`src/rtl/if_pipe_ctrl_if.sv`:
```
// if_pipe_ctrl_if -- bundle between the front-end pipeline sequencer and its
// neighbours (hazard unit, EXE, MEM, IF stage, IF/ID and ID/EX registers).
//
// Signals:
//   mem_stall         MEM stage busy; freeze the whole front end
//   branch_req        single-cycle taken-branch pulse from EXE
//   branch_target     branch target, valid with branch_req
//   hazard_detected   level from ID: data hazard on the instruction in ID
//   pc_freeze         to IF freeze
//   pc_branch_taken   to IF branch_taken
//   pc_branch_addr    to IF branch_addr (0 when not taken)
//   if_id_freeze      hold IF/ID
//   if_id_flush       clear IF/ID to NOP
//   id_ex_flush       clear ID/EX to NOP
//   stall_timeout     sticky: hazard stall ran too long
//   branch_ovf        sticky: a pending branch was overwritten
//   perf_stall_cycles cycles with pc_freeze=1
//   perf_flushes      redirects issued
//
// Modports: master = event sources / consumers side, slave = sequencer.
interface if_pipe_ctrl_if;
  logic        mem_stall;
  logic        branch_req;
  logic [31:0] branch_target;
  logic        hazard_detected;
  logic        pc_freeze;
  logic        pc_branch_taken;
  logic [31:0] pc_branch_addr;
  logic        if_id_freeze;
  logic        if_id_flush;
  logic        id_ex_flush;
  logic        stall_timeout;
  logic        branch_ovf;
  logic [31:0] perf_stall_cycles;
  logic [31:0] perf_flushes;

  modport master (
    output mem_stall, branch_req, branch_target, hazard_detected,
    input  pc_freeze, pc_branch_taken, pc_branch_addr, if_id_freeze,
           if_id_flush, id_ex_flush, stall_timeout, branch_ovf,
           perf_stall_cycles, perf_flushes
  );

  modport slave (
    input  mem_stall, branch_req, branch_target, hazard_detected,
    output pc_freeze, pc_branch_taken, pc_branch_addr, if_id_freeze,
           if_id_flush, id_ex_flush, stall_timeout, branch_ovf,
           perf_stall_cycles, perf_flushes
  );
endinterface

```
`src/rtl/if_pipe_ctrl.sv`:
```
// if_pipe_ctrl -- front-end pipeline sequencer.
//
// Arbitrates MEM stalls, EXE branch redirects and ID data hazards into the
// IF-stage and pipeline-register controls. A branch arriving during a MEM
// stall is held and replayed in the first unstalled cycle.
//
// Ports:
//   clk  rising-edge clock
//   rst  asynchronous, active-high reset; forces every output to 0
//   bus  if_pipe_ctrl_if.slave (see interface file for the signal list)
//
// Parameter:
//   MAX_HAZ_STALL  consecutive hazard-stall cycles (1..65535) at which
//                  stall_timeout sets
//
// Optional feature macro: IF_PIPE_CTRL_PERF_EN
//   defined   -> perf_stall_cycles / perf_flushes count
//   undefined -> both perf ports tied to 0
module if_pipe_ctrl #(
  parameter int unsigned MAX_HAZ_STALL = 15
) (
  input logic          clk,
  input logic          rst,
  if_pipe_ctrl_if.slave bus
);

  localparam logic [15:0] HAZ_LIMIT = 16'(MAX_HAZ_STALL);

  typedef enum logic [1:0] {RUN, MEM_WAIT, REDIRECT, HAZ_STALL} mode_t;

  mode_t       mode;
  logic        pend_valid;
  logic [31:0] pend_addr;
  logic [15:0] haz_cnt;
  logic [15:0] haz_inc;
  logic        stall_timeout_r;
  logic        branch_ovf_r;
  logic        br;
  logic [31:0] br_addr;

  // Cycle classification; a live branch request takes precedence over a
  // pending one, and MEM stall outranks everything.
  always_comb begin
    br      = bus.branch_req | pend_valid;
    br_addr = bus.branch_req ? bus.branch_target : pend_addr;
    haz_inc = (haz_cnt == 16'hFFFF) ? haz_cnt : haz_cnt + 16'd1;
    mode    = RUN;
    if (bus.mem_stall)            mode = MEM_WAIT;
    else if (br)                  mode = REDIRECT;
    else if (bus.hazard_detected) mode = HAZ_STALL;
  end

  // Control outputs are forced low for the whole time rst is high.
  always_comb begin
    bus.pc_freeze       = 1'b0;
    bus.pc_branch_taken = 1'b0;
    bus.pc_branch_addr  = '0;
    bus.if_id_freeze    = 1'b0;
    bus.if_id_flush     = 1'b0;
    bus.id_ex_flush     = 1'b0;
    if (!rst) begin
      case (mode)
        MEM_WAIT: begin
          bus.pc_freeze    = 1'b1;
          bus.if_id_freeze = 1'b1;
        end
        REDIRECT: begin
          bus.pc_branch_taken = 1'b1;
          bus.pc_branch_addr  = br_addr;
          bus.if_id_flush     = 1'b1;
          bus.id_ex_flush     = 1'b1;
        end
        HAZ_STALL: begin
          bus.pc_freeze    = 1'b1;
          bus.if_id_freeze = 1'b1;
          bus.id_ex_flush  = 1'b1;
        end
        default: ;
      endcase
    end
  end

  always_ff @(posedge clk or posedge rst) begin
    if (rst) begin
      pend_valid      <= 1'b0;
      pend_addr       <= '0;
      haz_cnt         <= '0;
      stall_timeout_r <= 1'b0;
      branch_ovf_r    <= 1'b0;
    end else begin
      case (mode)
        MEM_WAIT: begin
          // haz_cnt deliberately holds so a hazard split by a MEM stall
          // still accumulates toward the timeout.
          if (bus.branch_req) begin
            pend_valid <= 1'b1;
            pend_addr  <= bus.branch_target;
            if (pend_valid) branch_ovf_r <= 1'b1;
          end
        end
        REDIRECT: begin
          pend_valid <= 1'b0;
          haz_cnt    <= '0;
        end
        HAZ_STALL: begin
          haz_cnt <= haz_inc;
          if (haz_inc == HAZ_LIMIT) stall_timeout_r <= 1'b1;
        end
        default: haz_cnt <= '0;
      endcase
    end
  end

  assign bus.stall_timeout = stall_timeout_r;
  assign bus.branch_ovf    = branch_ovf_r;

`ifdef IF_PIPE_CTRL_PERF_EN
  logic [31:0] stall_cnt;
  logic [31:0] flush_cnt;

  always_ff @(posedge clk or posedge rst) begin
    if (rst) begin
      stall_cnt <= '0;
      flush_cnt <= '0;
    end else begin
      if (mode == MEM_WAIT || mode == HAZ_STALL) stall_cnt <= stall_cnt + 32'd1;
      if (mode == REDIRECT)                      flush_cnt <= flush_cnt + 32'd1;
    end
  end

  assign bus.perf_stall_cycles = stall_cnt;
  assign bus.perf_flushes      = flush_cnt;
`else
  assign bus.perf_stall_cycles = '0;
  assign bus.perf_flushes      = '0;
`endif

endmodule
```
`src/flat_wrapper.sv`:
```
// flat-port wrapper written by rule: the top's interface ports become plain ports
module if_pipe_ctrl_flat 
#(
  parameter int unsigned MAX_HAZ_STALL = 15
)
  (clk, rst, bus_mem_stall, bus_branch_req, bus_branch_target, bus_hazard_detected, bus_pc_freeze, bus_pc_branch_taken, bus_pc_branch_addr, bus_if_id_freeze, bus_if_id_flush, bus_id_ex_flush, bus_stall_timeout, bus_branch_ovf, bus_perf_stall_cycles, bus_perf_flushes);
  if_pipe_ctrl_if bus_i ();
  input logic clk;
  input logic rst;
  input wire logic [$bits(bus_i.mem_stall)-1:0] bus_mem_stall;
  input wire logic [$bits(bus_i.branch_req)-1:0] bus_branch_req;
  input wire logic [$bits(bus_i.branch_target)-1:0] bus_branch_target;
  input wire logic [$bits(bus_i.hazard_detected)-1:0] bus_hazard_detected;
  output wire logic [$bits(bus_i.pc_freeze)-1:0] bus_pc_freeze;
  output wire logic [$bits(bus_i.pc_branch_taken)-1:0] bus_pc_branch_taken;
  output wire logic [$bits(bus_i.pc_branch_addr)-1:0] bus_pc_branch_addr;
  output wire logic [$bits(bus_i.if_id_freeze)-1:0] bus_if_id_freeze;
  output wire logic [$bits(bus_i.if_id_flush)-1:0] bus_if_id_flush;
  output wire logic [$bits(bus_i.id_ex_flush)-1:0] bus_id_ex_flush;
  output wire logic [$bits(bus_i.stall_timeout)-1:0] bus_stall_timeout;
  output wire logic [$bits(bus_i.branch_ovf)-1:0] bus_branch_ovf;
  output wire logic [$bits(bus_i.perf_stall_cycles)-1:0] bus_perf_stall_cycles;
  output wire logic [$bits(bus_i.perf_flushes)-1:0] bus_perf_flushes;
  assign bus_i.mem_stall = bus_mem_stall;
  assign bus_i.branch_req = bus_branch_req;
  assign bus_i.branch_target = bus_branch_target;
  assign bus_i.hazard_detected = bus_hazard_detected;
  assign bus_pc_freeze = bus_i.pc_freeze;
  assign bus_pc_branch_taken = bus_i.pc_branch_taken;
  assign bus_pc_branch_addr = bus_i.pc_branch_addr;
  assign bus_if_id_freeze = bus_i.if_id_freeze;
  assign bus_if_id_flush = bus_i.if_id_flush;
  assign bus_id_ex_flush = bus_i.id_ex_flush;
  assign bus_stall_timeout = bus_i.stall_timeout;
  assign bus_branch_ovf = bus_i.branch_ovf;
  assign bus_perf_stall_cycles = bus_i.perf_stall_cycles;
  assign bus_perf_flushes = bus_i.perf_flushes;
  if_pipe_ctrl #(.MAX_HAZ_STALL(MAX_HAZ_STALL)) u_core (.clk(clk), .rst(rst), .bus(bus_i));
endmodule
```
`config.mk`:
```
export PLATFORM = asap7
export DESIGN_NAME = if_pipe_ctrl_flat
export DESIGN_NICKNAME = d
export VERILOG_FILES = /design/src/rtl/if_pipe_ctrl_if.sv /design/src/rtl/if_pipe_ctrl.sv /design/src/flat_wrapper.sv
export SDC_FILE = /design/constraint.sdc
export NUM_CORES = 1
export LEC_CHECK = 0
export ABC_AREA = 1
export BUFFER_PORTS_ARGS = -buffer_cell BUFx2_ASAP7_75t_R
export CAP_MARGIN = 10
export CORE_ASPECT_RATIO = 1.1
export CORE_MARGIN = 1
export CORE_UTILIZATION = 36
export CORNER = BC
export DETAILED_ROUTE_END_ITERATION = 16
export HOLD_SLACK_MARGIN = 5.0
export MAX_ROUTING_LAYER = M5
export PLACE_DENSITY = 0.65
export SETUP_SLACK_MARGIN = 30.0
export SYNTH_ARGS = -nofsm -noshare
export SYNTH_HDL_FRONTEND = slang
export SYNTH_SLANG_ARGS = --single-unit
export TNS_END_PERCENT = 10
```
`constraint.sdc`:
```
# times in ps, capacitances in fF
create_clock -name clk -period 590 [get_ports clk]
set_input_delay 147.5 -clock clk [delete_from_list [all_inputs] [get_ports clk]]
set_output_delay 147.5 -clock clk [all_outputs]
set_load 5 [all_outputs]
```
# ---- Word level (Yosys, flattened, before mapping)
# Index checks and enable logic that the tools add are counted.
dict set report totals {
  regBits 51
  latch_bits 0
  ramBits 0
  romBits 0
  input_bits 37
  output_inout_bits 103
  wordCells 35
  n_memories 0
}
dict set report classes {
  add_sub_neg 1
  n_mul 0
  n_div 0
  n_lt_le_gt_ge 0
  eq_ne 6
  shift 0
  muxes 16
  bitwise_logic 1
  n_reduce_logical 6
}
# op n
set op_table {}
lappend op_table {{32-bit 2-to-1 mux} 3}
lappend op_table {{16-bit one-hot mux with 2 select lines} 1}
lappend op_table {{16-bit by 1-bit adder with 16-bit output (second input constant)} 1}
lappend op_table {{16-bit equality test (second input constant)} 1}
lappend op_table {{16-bit by 4-bit equality test with 1-bit output (second input constant)} 1}
lappend op_table {{16-bit 2-to-1 mux} 1}
lappend op_table {{1-bit 2-to-1 mux} 7}
lappend op_table {{2-bit 2-to-1 mux} 3}
lappend op_table {{2-bit equality test (second input constant)} 2}
lappend op_table {{2-bit AND reduction} 2}
lappend op_table {{2-bit OR reduction} 2}
lappend op_table {{3-bit AND reduction} 1}
lappend op_table {{2-bit by 1-bit equality test with 1-bit output (second input constant)} 1}
lappend op_table {{2-bit != test (second input constant)} 1}
lappend op_table {{1-bit one-hot mux with 2 select lines} 1}
lappend op_table {{2-bit nonzero test} 1}
lappend op_table {{1-bit bitwise OR} 1}

# ---- Longest topological paths before layout
# Gate-level depths: netlist (run 1).
dict set report logic_depth {
  word_depth 7
  ltp_mapped 12
  ltp_nobuf 11
}

# ---- Least setup slack after synthesis (run 1)
# Ideal clock, no wire load.
dict set report synth_timing {
  path_type {input -> output}
  from {input rst}
  to {output bus_pc_freeze}
  arrival_time_ps 324.3
  required_time_ps 442.5
  slack_ps 118.2
  path_stages 3
  path_buffers 1
  path_cell_list {INVx1 > AND2x2 > BUFx2}
}
dict set report synth_via {
  elab_chain_len 1
}
# element line_no
set synth_lines {}
lappend synth_lines {{start: declaration} flat_wrapper.sv:9} ;# input logic rst;
lappend synth_lines {{1-bit 2-to-1 mux} n/a}
lappend synth_lines {{end: declaration} flat_wrapper.sv:14} ;# output wire logic [$bits(bus_i.pc_freeze)-1:0] bus_pc_freeze;
# No other way between the ends.

# ---- Worst setup path after layout (run 1)
dict set report layout_timing {
  from {input bus_mem_stall}
  to {output bus_pc_branch_addr[17]}
}
dict set report layout_via {
  elab_chain_len 4
}
# element line_no
set layout_lines {}
lappend layout_lines {{start: declaration} flat_wrapper.sv:10} ;# input wire logic [$bits(bus_i.mem_stall)-1:0] bus_mem_stall;
lappend layout_lines {{2-bit 2-to-1 mux} if_pipe_ctrl.sv:48} ;# if (bus.mem_stall) mode = MEM_WAIT;
lappend layout_lines {{2-bit equality test} if_pipe_ctrl.sv:62} ;# case (mode)
lappend layout_lines {{32-bit 2-to-1 mux} if_pipe_ctrl.sv:62}
lappend layout_lines {{32-bit 2-to-1 mux} if_pipe_ctrl.sv:61} ;# if (!rst) begin
lappend layout_lines {{end: declaration} flat_wrapper.sv:16} ;# output wire logic [$bits(bus_i.pc_branch_addr)-1:0] bus_pc_branch_addr;
# No other way between the ends.

==> results of run 1 <==
==> metrics by stage <==
stage	power, mW	instances
finish	0.280	639
global route	0.291	639
CTS	0.282	639
detailed placement	0.200	631
global placement	0.199	631
floorplan	0.196	551
==> placed cells by master, fill, tap and decap left out, types with 3 or more instances in the layout <==
cell / instances
AO21x1: 70
NOR2x2: 4
TIELOx1: 64
BUFx2: 75
INVx1: 27
AOI21x1: 5
AO22x1: 10
NAND2x1: 18
DFFASRHQNx1: 51
TIEHIx1: 51
OAI21x1: 13
NOR2x1: 90
BUFx4: 5
OAI22x1: 4
NAND2x2: 3
OA21x2: 3
AND2x2: 38
XOR2x2: 3
==> final timing paths <==
path	end	slack, ps	cells after the start
min reg2reg	u_core.bus.stall_timeout	38	1
max reg2reg	u_core.bus.stall_timeout	350	10
max in group asynchronous	u_core.pend_addr[14]	423	3
min	u_core.bus.stall_timeout	38	1
max	bus_pc_branch_addr[17]	108	5
min in group asynchronous	u_core.pend_addr[1]	141	3
==> area by class of cell <==
type	count	share of cell area
multi-input combinational	268	0.422
sequential	51	0.319
timing repair buffer	78	0.0956
tie	115	0.0831
tap	92	0.0443
inverter	27	0.0195
clock buffer	7	0.0152
clock inverter	1	0.00120
==> Yosys cell counts (all sizes together) <==
| master | number |
|---|---|
| AND2 | 38 |
| AND3 | 2 |
| AND4 | 1 |
| AO21 | 70 |
| AO22 | 10 |
| AOI21 | 5 |
| BUF | 90 |
| DFFASRHQN | 51 |
| INV | 27 |
| NAND2 | 21 |
| NOR2 | 94 |
| NOR3 | 2 |
| OA21 | 3 |
| OAI21 | 13 |
| OAI22 | 4 |
| OR4 | 1 |
| TIEHI | 1 |
| TIELO | 1 |
| XNOR2 | 1 |
| XOR2 | 3 |
==> metal layers <==
layer,GRT usage,wire length (µm),vias to the layer above
M1,-,-,1422
M4,0.0240,88,86
M6,-,0,0
M5,0.0315,89,0
M7,-,0,-
M3,0.119,463,236
M2,0.137,380,1927
==> logic make-up (layout without fill, tap and decap cells) <==
| group | Yosys count | after routing | share of synthesized area |
|---|---|---|---|
| buffers and inverters | 117 | 113 | 0.148 |
| XOR/XNOR | 4 | 4 | 0.0121 |
| other | 2 | 115 | 0.00166 |
| flip-flops | 51 | 51 | 0.366 |
| AO/OA/AOI/OAI | 105 | 105 | 0.197 |
| AND/OR/NAND/NOR | 159 | 159 | 0.274 |
==> registers in the layout, indices dropped and copies added (netlist names) <==
register                  cells
u_core.pend_addr             32
u_core.haz_cnt               16
u_core.bus.branch_ovf         1
u_core.bus.stall_timeout      1
u_core.pend_valid             1
==> power breakdown <==
group / switching, mW / internal [mW]
logic: 0.0536 / 0.0296
clock network: 0.0422 / 0.0404
registers: 0.0102 / 0.104
==> impl_metrics.env, run 1 <==
export IMPL_status="completed"
export IMPL_syn_inst=438
export IMPL_drive_above_1_share=0.252
export IMPL_max_slew_margin=0.650
export IMPL_maxSlewViolCount=0
export IMPL_drtPass1Iterations=3
export IMPL_worstReg2RegStart="u_core.haz_cnt[0]"
export IMPL_portBuffers=75
export IMPL_leakagePower_nw=27.3
export IMPL_grt_pass1_vias=3558
export IMPL_hold_class="reg -> reg"
export IMPL_cts_buffers=5
export IMPL_post_route_worst_setup_slack_ps=108
export IMPL_path_delay_family="buffers and inverters"
export IMPL_seq_area_um2=19.3
export IMPL_cp_buffers_inverters=2
export IMPL_crit_slowest_cell="BUFx2"
export IMPL_clk_pin_slew_worst_paths_ps=22
export IMPL_whs_ps=38.1
export IMPL_final_nets=583
export IMPL_multiInputGateArea_um2=25.6
export IMPL_clock_latency_ps=45
export IMPL_wl_per_cell_um=1.60
export IMPL_core_um2=143
export IMPL_fin_area_um2=60.6
export IMPL_ir_drop_uv=1720
export IMPL_drt_total_wl_um=1020
export IMPL_hp_start="u_core.bus.stall_timeout"
export IMPL_rsz0062_at_grt="false"
export IMPL_syn_cell_area_um2=52.8
export IMPL_die_y_um=14.7
export IMPL_arrival_ps=335
export IMPL_setup_viol=0
export IMPL_first_iter_violations=79
export IMPL_min_period_ps=482
export IMPL_vias=3671
export IMPL_cts_root_buf="BUFx4"
export IMPL_via_per_inst=5.74
export IMPL_start_util=0.370
export IMPL_finalHoldViolCount=0
export IMPL_ant_nets=0
export IMPL_crit_path_start_kind="primary input"
export IMPL_finalCritPeriodShare=0.817
export IMPL_placed_cell_area_um2=59.6
export IMPL_yosysWarnings=1
export IMPL_max_freq_mhz=2070
export IMPL_cts_buffer_depth=2
export IMPL_criticalPathCategory="in -> out"
export IMPL_area_growth_pct=14.7
export IMPL_grt_total_usage=0.0824
export IMPL_tightest_slew_ps=112
export IMPL_pin_count=140
export IMPL_drc=0
export IMPL_synth_seq_cells=51
export IMPL_die_area_um2=199
export IMPL_netlist_top_cells_area="DFFASRHQNx1 37%, NOR2x1 15%, BUFx2 12%"
export IMPL_final_core_util=0.424
export IMPL_setup_worst_path_start="bus_mem_stall"
export IMPL_cts_resized_gates=0
export IMPL_overflow=0
export IMPL_ys_seq_area_frac=0.366
export IMPL_syn_avg_cell_area_um2=0.121
export IMPL_htreeDepth=2
export IMPL_routabilityCongestion=0.586
export IMPL_fp_dieW_um=13.5
export IMPL_grt_start_max_net_pins=52
export IMPL_fillCellCount=784
export IMPL_grt_pass1_wl_um=1640
export IMPL_synthDominantCellAreaShare=0.366
export IMPL_clock_sinks=51
export IMPL_rows=46
export IMPL_skew_ps=3.32
export IMPL_powerDensity_nw_per_um2=4620
export IMPL_required_ps=443
export IMPL_finalSetupTns_ps=0
export IMPL_crit_fanout=38
export IMPL_ys_types=24
export IMPL_crit_path_cell_trace="BUFx2 -> NOR2x1 -> OA21x2 -> AND2x2 -> BUFx2"
export IMPL_holdBufCountCts=0
export IMPL_worst_setup_path_end_kind="output port"
export IMPL_cts_tree="done"
export IMPL_max_cap_violations=0
export IMPL_diodes=0
export IMPL_synth_top_area_cell="DFFASRHQNx1"
export IMPL_slowest_delay_ps=48
export IMPL_place_ws_ps=117
export IMPL_crit_path_frequent_cell="BUFx2"
export IMPL_post_cts_setup_buffers=0
export IMPL_place_detailed_hpwl_um=772
(Power assumes the default switching activity.)
==> run 2: changes to the inputs <==
--- a/config.mk
+++ b/config.mk
@@ -15,7 +15,7 @@
 export DETAILED_ROUTE_END_ITERATION = 16
 export HOLD_SLACK_MARGIN = 5.0
 export MAX_ROUTING_LAYER = M5
-export PLACE_DENSITY = 0.65
+export PLACE_DENSITY = 0.67
 export SETUP_SLACK_MARGIN = 30.0
 export SYNTH_ARGS = -nofsm -noshare
 export SYNTH_HDL_FRONTEND = slang
==> constraint.sdc (replaced) <==
# times in ps, capacitances in fF
create_clock -name clk -period 430 [get_ports clk]
set_input_delay 107.5 -clock clk [delete_from_list [all_inputs] [get_ports clk]]
set_output_delay 107.5 -clock clk [all_outputs]
set_load 5 [all_outputs]
==> run 2 against run 1 <==
Compared with the run above:
- combinational power grew 38%
- hold slack lost 1.2 ps
- non-clock buffer count grew 1
- clock skew shrank 0.77 ps
- via count shrank 0.49%
- wire length grew 1.7%
- die area is the same
- count of clock-buffer cells in the layout is the same
- clock power grew 25%
- final area is essentially flat
- global-route usage grew 0.20 points
- first-iteration DRC count grew 80%
- critical endpoint is now bus_pc_branch_addr[31]
- largest cell class unchanged
==> impl_metrics.env, run 2 (synthesized netlist as in run 1, its figures left out) <==
export IMPL_maxSlewViolCount=0
export IMPL_routabilityCongestion=0.601
export IMPL_drive_above_1_share=0.254
export IMPL_p_int_mw=0.227
export IMPL_pwr_share_comb=0.307
export IMPL_final_nets=584
export IMPL_cts_resized_gates=0
export IMPL_via_per_inst=5.71
export IMPL_place_detailed_hpwl_um=788
export IMPL_grt_start_max_net_pins=77
export IMPL_first_iter_violations=142
export IMPL_path_delay_family="compound AO/OA/AOI/OAI gates"
export IMPL_p_clk_frac=0.274
export IMPL_diodes=0
export IMPL_rrSetupSlack_ps=190
export IMPL_drtPass1Iterations=2
export IMPL_seq_area_um2=19.3
export IMPL_min_to="u_core.bus.stall_timeout"
export IMPL_die_y_um=14.7
export IMPL_slowest_delay_ps=48
export IMPL_cp_buffers_inverters=2
export IMPL_die_area_um2=199
export IMPL_holdBufCountCts=0
export IMPL_final_core_util=0.424
export IMPL_finalCritPeriodShare=0.795
export IMPL_arrival_ps=234
export IMPL_leakagePower_nw=27.2
export IMPL_ant_nets=0
export IMPL_max_cap_violations=0
export IMPL_hold_path_depth=1
export IMPL_criticalPathCategory="in -> out"
export IMPL_crit_slowest_cell="OA21x2"
export IMPL_hold_class="reg -> reg"
export IMPL_rsz0062_at_grt="false"
export IMPL_drc=0
export IMPL_portBuffers=75
export IMPL_required_ps=323
export IMPL_htreeDepth=2
export IMPL_cts_root_buf="BUFx4"
export IMPL_tightest_slew_ps=164
export IMPL_clock_latency_ps=44
export IMPL_max_slew_margin=0.487
export IMPL_cts_buffer_depth=2
export IMPL_cts_buffers=5
export IMPL_worst_setup_path_end_kind="output port"
export IMPL_pin_count=140
export IMPL_fp_dieW_um=13.5
export IMPL_crit_path_frequent_cell="BUFx2"
export IMPL_sequentialPowerShare=0.419
export IMPL_crit_fanout=35
export IMPL_layout_common_cells="90 x NOR2x1, 76 x BUFx2, 70 x AO21x1"
export IMPL_area_growth_pct=14.6
export IMPL_vias=3653
export IMPL_powerDensity_nw_per_um2=6180
export IMPL_finalSetupTns_ps=0
export IMPL_clk_pin_slew_worst_paths_ps=21
export IMPL_whs_ps=37.0
export IMPL_regMostFlops="u_core.pend_addr"
export IMPL_drt_total_wl_um=1040
export IMPL_core_um2=143
export IMPL_total_power_mw=0.374
export IMPL_hp_start="u_core.bus.stall_timeout"
export IMPL_setup_viol=0
export IMPL_max_freq_mhz=2930
export IMPL_cts_tree="done"
export IMPL_r2r_end="u_core.bus.stall_timeout"
export IMPL_finalHoldViolCount=0
export IMPL_rows=46
export IMPL_multiInputGateArea_um2=25.6
export IMPL_grt_pass1_wl_um=1680
export IMPL_crit_path_start_kind="primary input"
export IMPL_start_util=0.370
export IMPL_layout_commonest_cell="NOR2x1"
export IMPL_wl_per_cell_um=1.62
export IMPL_worstReg2RegStart="u_core.haz_cnt[0]"
export IMPL_status="completed"
export IMPL_grt_pass1_vias=3691
export IMPL_post_cts_setup_buffers=0
export IMPL_reg2reg_depth=10
export IMPL_top_regs="u_core.pend_addr (32), u_core.haz_cnt (16)"
export IMPL_grt_total_usage=0.0843
export IMPL_switching_share=0.393
export IMPL_crit_path_cell_trace="BUFx2 -> NOR2x1 -> OA21x2 -> AND2x2 -> BUFx2"
export IMPL_min_period_ps=342
export IMPL_overflow=0
export IMPL_largest_register_ffs=32
export IMPL_p_sw_mw=0.147
export IMPL_fillCellCount=764
export IMPL_clock_sinks=51
export IMPL_skew_ps=2.56
export IMPL_ir_drop_uv=1610
run 2: cell types whose count changed in the layout (fill, tap and decap cells not counted):
cell	before	now
BUFx3	2	3
BUFx2	75	76
INVx3	1	0
INVx5	0	1
BUFx12	1	0
run 2: power by group through the flow:
stage | Clock [mW] | Sequential (mW) | Combinational [mW]
floorplan | 0 | 0.159 | 0.110
global placement | 0 | 0.160 | 0.113
detailed placement | 0 | 0.160 | 0.114
CTS | 0.105 | 0.157 | 0.114
global route | 0.109 | 0.158 | 0.121
finish | 0.103 | 0.157 | 0.115
run 2: worst max path at each step:
stage / start / endpoint / slack (ps) / depth (start not counted)
floorplan: rst / bus_pc_freeze / 38 / 3
global placement: bus_branch_req / bus_pc_branch_addr[12] / 93 / 6
detailed placement: bus_mem_stall / bus_pc_branch_addr[31] / 90 / 5
CTS: bus_mem_stall / bus_pc_branch_addr[31] / 89 / 5
global route: bus_mem_stall / bus_pc_branch_addr[31] / 82 / 5
finish: bus_mem_stall / bus_pc_branch_addr[31] / 88 / 5
run 2: stage by stage:
stage / setup WS [ps] / instance area [µm²] / cells
after global placement: 92.5 / 59.7 / 632
after detailed placement: 89.7 / 59.7 / 632
after global routing: 82.5 / 60.5 / 640
after floorplan: 38.2 / 57.8 / 551
final: 88.2 / 60.5 / 640
after CTS: 89.2 / 60.5 / 640
run 2: worst reg2reg max path: cells and delay by family (launching register included):
kind                   cells  stage delay, ps
AOI/OAI and AO/OA          2              26
and+or+nand+nor            7             120
buffers and inverters      1              21
DFF                        1              62
run 2: layout make-up:
| class | count | share of cell area |
|---|---|---|
| clock inverter | 1 | 0.00169 |
| tap | 92 | 0.0443 |
| inverter | 27 | 0.0195 |
| sequential | 51 | 0.319 |
| multi-input combinational | 268 | 0.422 |
| tie | 115 | 0.0831 |
| timing repair buffer | 79 | 0.0971 |
| clock buffer | 7 | 0.0125 |
run 2: per-layer routing:
layer	wire, µm	share of wire	vias up	GRT usage
M7	0	0	-	-
M6	0	0	0	-
M5	80	0.077	0	0.0301
M4	87	0.084	76	0.0254
M3	471	0.45	218	0.124
M2	399	0.38	1935	0.139
M1	-	-	1424	-
==> run 3: changes to the inputs <==
--- a/config.mk
+++ b/config.mk
@@ -15,7 +15,7 @@
 export DETAILED_ROUTE_END_ITERATION = 16
 export HOLD_SLACK_MARGIN = 5.0
 export MAX_ROUTING_LAYER = M5
-export PLACE_DENSITY = 0.67
+export PLACE_DENSITY = 0.65
 export SETUP_SLACK_MARGIN = 30.0
 export SYNTH_ARGS = -nofsm -noshare
 export SYNTH_HDL_FRONTEND = slang
==> constraint.sdc (replaced) <==
# times in ps, capacitances in fF
create_clock -name clk -period 325 [get_ports clk]
set_input_delay 81.25 -clock clk [delete_from_list [all_inputs] [get_ports clk]]
set_output_delay 81.25 -clock clk [all_outputs]
set_load 5 [all_outputs]
==> run 3 against run 2 <==
Compared with the run above:
- global-route usage decreased by 0.13 points
- critical path depth increased by 1
- count of clock-buffer cells in the layout down 1
- combinational power rose by 33%
- first-iteration DRC count fell by 27%
- die area is the same
- sequential power rose by 32%
- flip-flop and latch count unchanged
- clock skew rose by 0.93 ps
- non-clock buffer count increased by 2
- largest cell class unchanged
- largest power group unchanged
==> impl_metrics.env, run 3 (synthesized netlist as in run 1, its figures left out) <==
export IMPL_portBuffers=75
export IMPL_vias=3745
export IMPL_path_delay_family="buffers and inverters"
export IMPL_max_freq_mhz=3420
export IMPL_place_detailed_hpwl_um=781
export IMPL_fin_area_um2=60.9
export IMPL_drt_total_wl_um=1040
export IMPL_rows=46
export IMPL_multiInputGateArea_um2=25.7
export IMPL_rsz0062_at_grt="true"
export IMPL_leakagePower_nw=27.6
export IMPL_arrival_ps=211
export IMPL_cts_tree="done"
export IMPL_max_slew_margin=0.635
export IMPL_htreeDepth=2
export IMPL_maxSlewViolCount=0
export IMPL_drive_above_1_share=0.260
export IMPL_diodes=0
export IMPL_layout_commonest_cell="NOR2x1"
export IMPL_status="completed"
export IMPL_powerDensity_nw_per_um2=8140
export IMPL_seq_area_um2=19.3
export IMPL_drtPass1Iterations=3
export IMPL_total_power_mw=0.496
export IMPL_min_period_ps=292
export IMPL_wl_m2_um=391
export IMPL_cts_buffers=5
export IMPL_crit_path_frequent_cell="BUFx2"
export IMPL_grt_pass1_vias=3650
export IMPL_crit_slowest_cell="BUFx3"
export IMPL_largest_register_ffs=32
export IMPL_worst_setup_path_end_kind="output port"
export IMPL_crit_fanout=23
export IMPL_area_growth_pct=15.3
export IMPL_top_regs="u_core.pend_addr (32), u_core.haz_cnt (16)"
export IMPL_final_nets=587
export IMPL_drc=0
export IMPL_tightest_slew_ps=117
export IMPL_grt_start_max_net_pins=79
export IMPL_core_um2=143
export IMPL_routabilityCongestion=0.590
export IMPL_dr_wl_m4_um=88
export IMPL_skew_ps=3.49
export IMPL_fp_dieW_um=13.5
export IMPL_finalSetupTns_ps=0
export IMPL_cp_buffers_inverters=3
export IMPL_clk_pin_slew_worst_paths_ps=21
export IMPL_die_area_um2=199
export IMPL_overflow=0
export IMPL_pin_count=140
export IMPL_layout_common_cells="90 x NOR2x1, 75 x BUFx2, 70 x AO21x1"
export IMPL_clock_sinks=51
export IMPL_via_per_inst=5.82
export IMPL_max_cap_violations=0
export IMPL_hold_class="reg -> reg"
export IMPL_crit_path_start_kind="primary input"
export IMPL_ir_drop_uv=2180
export IMPL_start_util=0.370
export IMPL_wl_per_cell_um=1.61
export IMPL_criticalPathCategory="in -> out"
export IMPL_finalHoldViolCount=0
export IMPL_grt_pass1_wl_um=1650
export IMPL_cts_resized_gates=0
export IMPL_fillCellCount=788
export IMPL_grt_total_usage=0.0830
export IMPL_regMostFlops="u_core.pend_addr"
export IMPL_clock_latency_ps=45
export IMPL_cts_buffer_depth=2
export IMPL_slowest_delay_ps=33
export IMPL_setup_viol=0
export IMPL_placed_cell_area_um2=59.9
export IMPL_cts_root_buf="BUFx4"
export IMPL_first_iter_violations=103
export IMPL_ant_nets=0
export IMPL_die_y_um=14.7
export IMPL_crit_path_cell_trace="BUFx2 -> BUFx3 -> NOR2x1 -> AO21x1 -> AND2x2 -> BUFx2"
export IMPL_finalCritPeriodShare=0.899
export IMPL_m3_length_um=477
export IMPL_required_ps=244
[run 3: changes by cell type in the layout (fill, tap and decap cells not counted), sizes merged]
cell  before  now
BUF       86   87
INV       28   29
OA21       3    4
[run 3: path summary, 6_finish.rpt]
kind | start | to | slack (ps) | depth (start not counted)
worst max-delay path | bus_branch_req | bus_pc_branch_addr[10] | 33 | 6
worst min-delay path | u_core.bus.stall_timeout | u_core.bus.stall_timeout | 38 | 1
worst max register to register | u_core.haz_cnt[0] | u_core.bus.stall_timeout | 85 | 10
worst min register to register | u_core.bus.stall_timeout | u_core.bus.stall_timeout | 38 | 1
max in group asynchronous | rst | u_core.bus.stall_timeout | 224 | 3
min in group asynchronous | rst | u_core.pend_addr[6] | 70 | 3
[run 3: layer usage]
layer,vias to the layer above,GRT usage,part of all wire
M1,1432,-,-
M2,2007,0.138,0.38
M3,216,0.118,0.46
M4,90,0.0268,0.085
M5,0,0.0311,0.076
M6,0,-,0
M7,-,-,0
[run 3: metrics by stage]
| step | hold slack [ps] | std cells | setup slack, ps | utilization |
|---|---|---|---|---|
| final | 38.2 | 643 | 32.9 | 0.426 |
| after global routing | 41.1 | 643 | 27.1 | 0.426 |
| after CTS | 39.2 | 642 | 37.1 | 0.425 |
| after global placement | 38.2 | 634 | 39.1 | 0.419 |
| after floorplan | 35.8 | 551 | 41.5 | - |
| after detailed placement | 39.1 | 634 | 37.7 | 0.419 |
[run 3: layout make-up]
cell class / instances / area share
inverter: 27 / 0.0196
tap: 92 / 0.0441
sequential: 51 / 0.318
timing repair buffer: 81 / 0.100
tie: 115 / 0.0826
multi-input combinational: 269 / 0.422
clock buffer: 6 / 0.0113
clock inverter: 2 / 0.00287
[run 3: timing repair]
action / 4_1_cts / 5_1_grt
endpoints found under the setup margin: 0 / 22
setup buffers: 0 / 0
hold buffers: 0 / 0
[run 3: report_power, final]
part	internal (mW)	switching (mW)	total, mW
clock network	0.0553	0.0810	0.136
registers	0.189	0.0182	0.207
logic	0.0545	0.0981	0.153
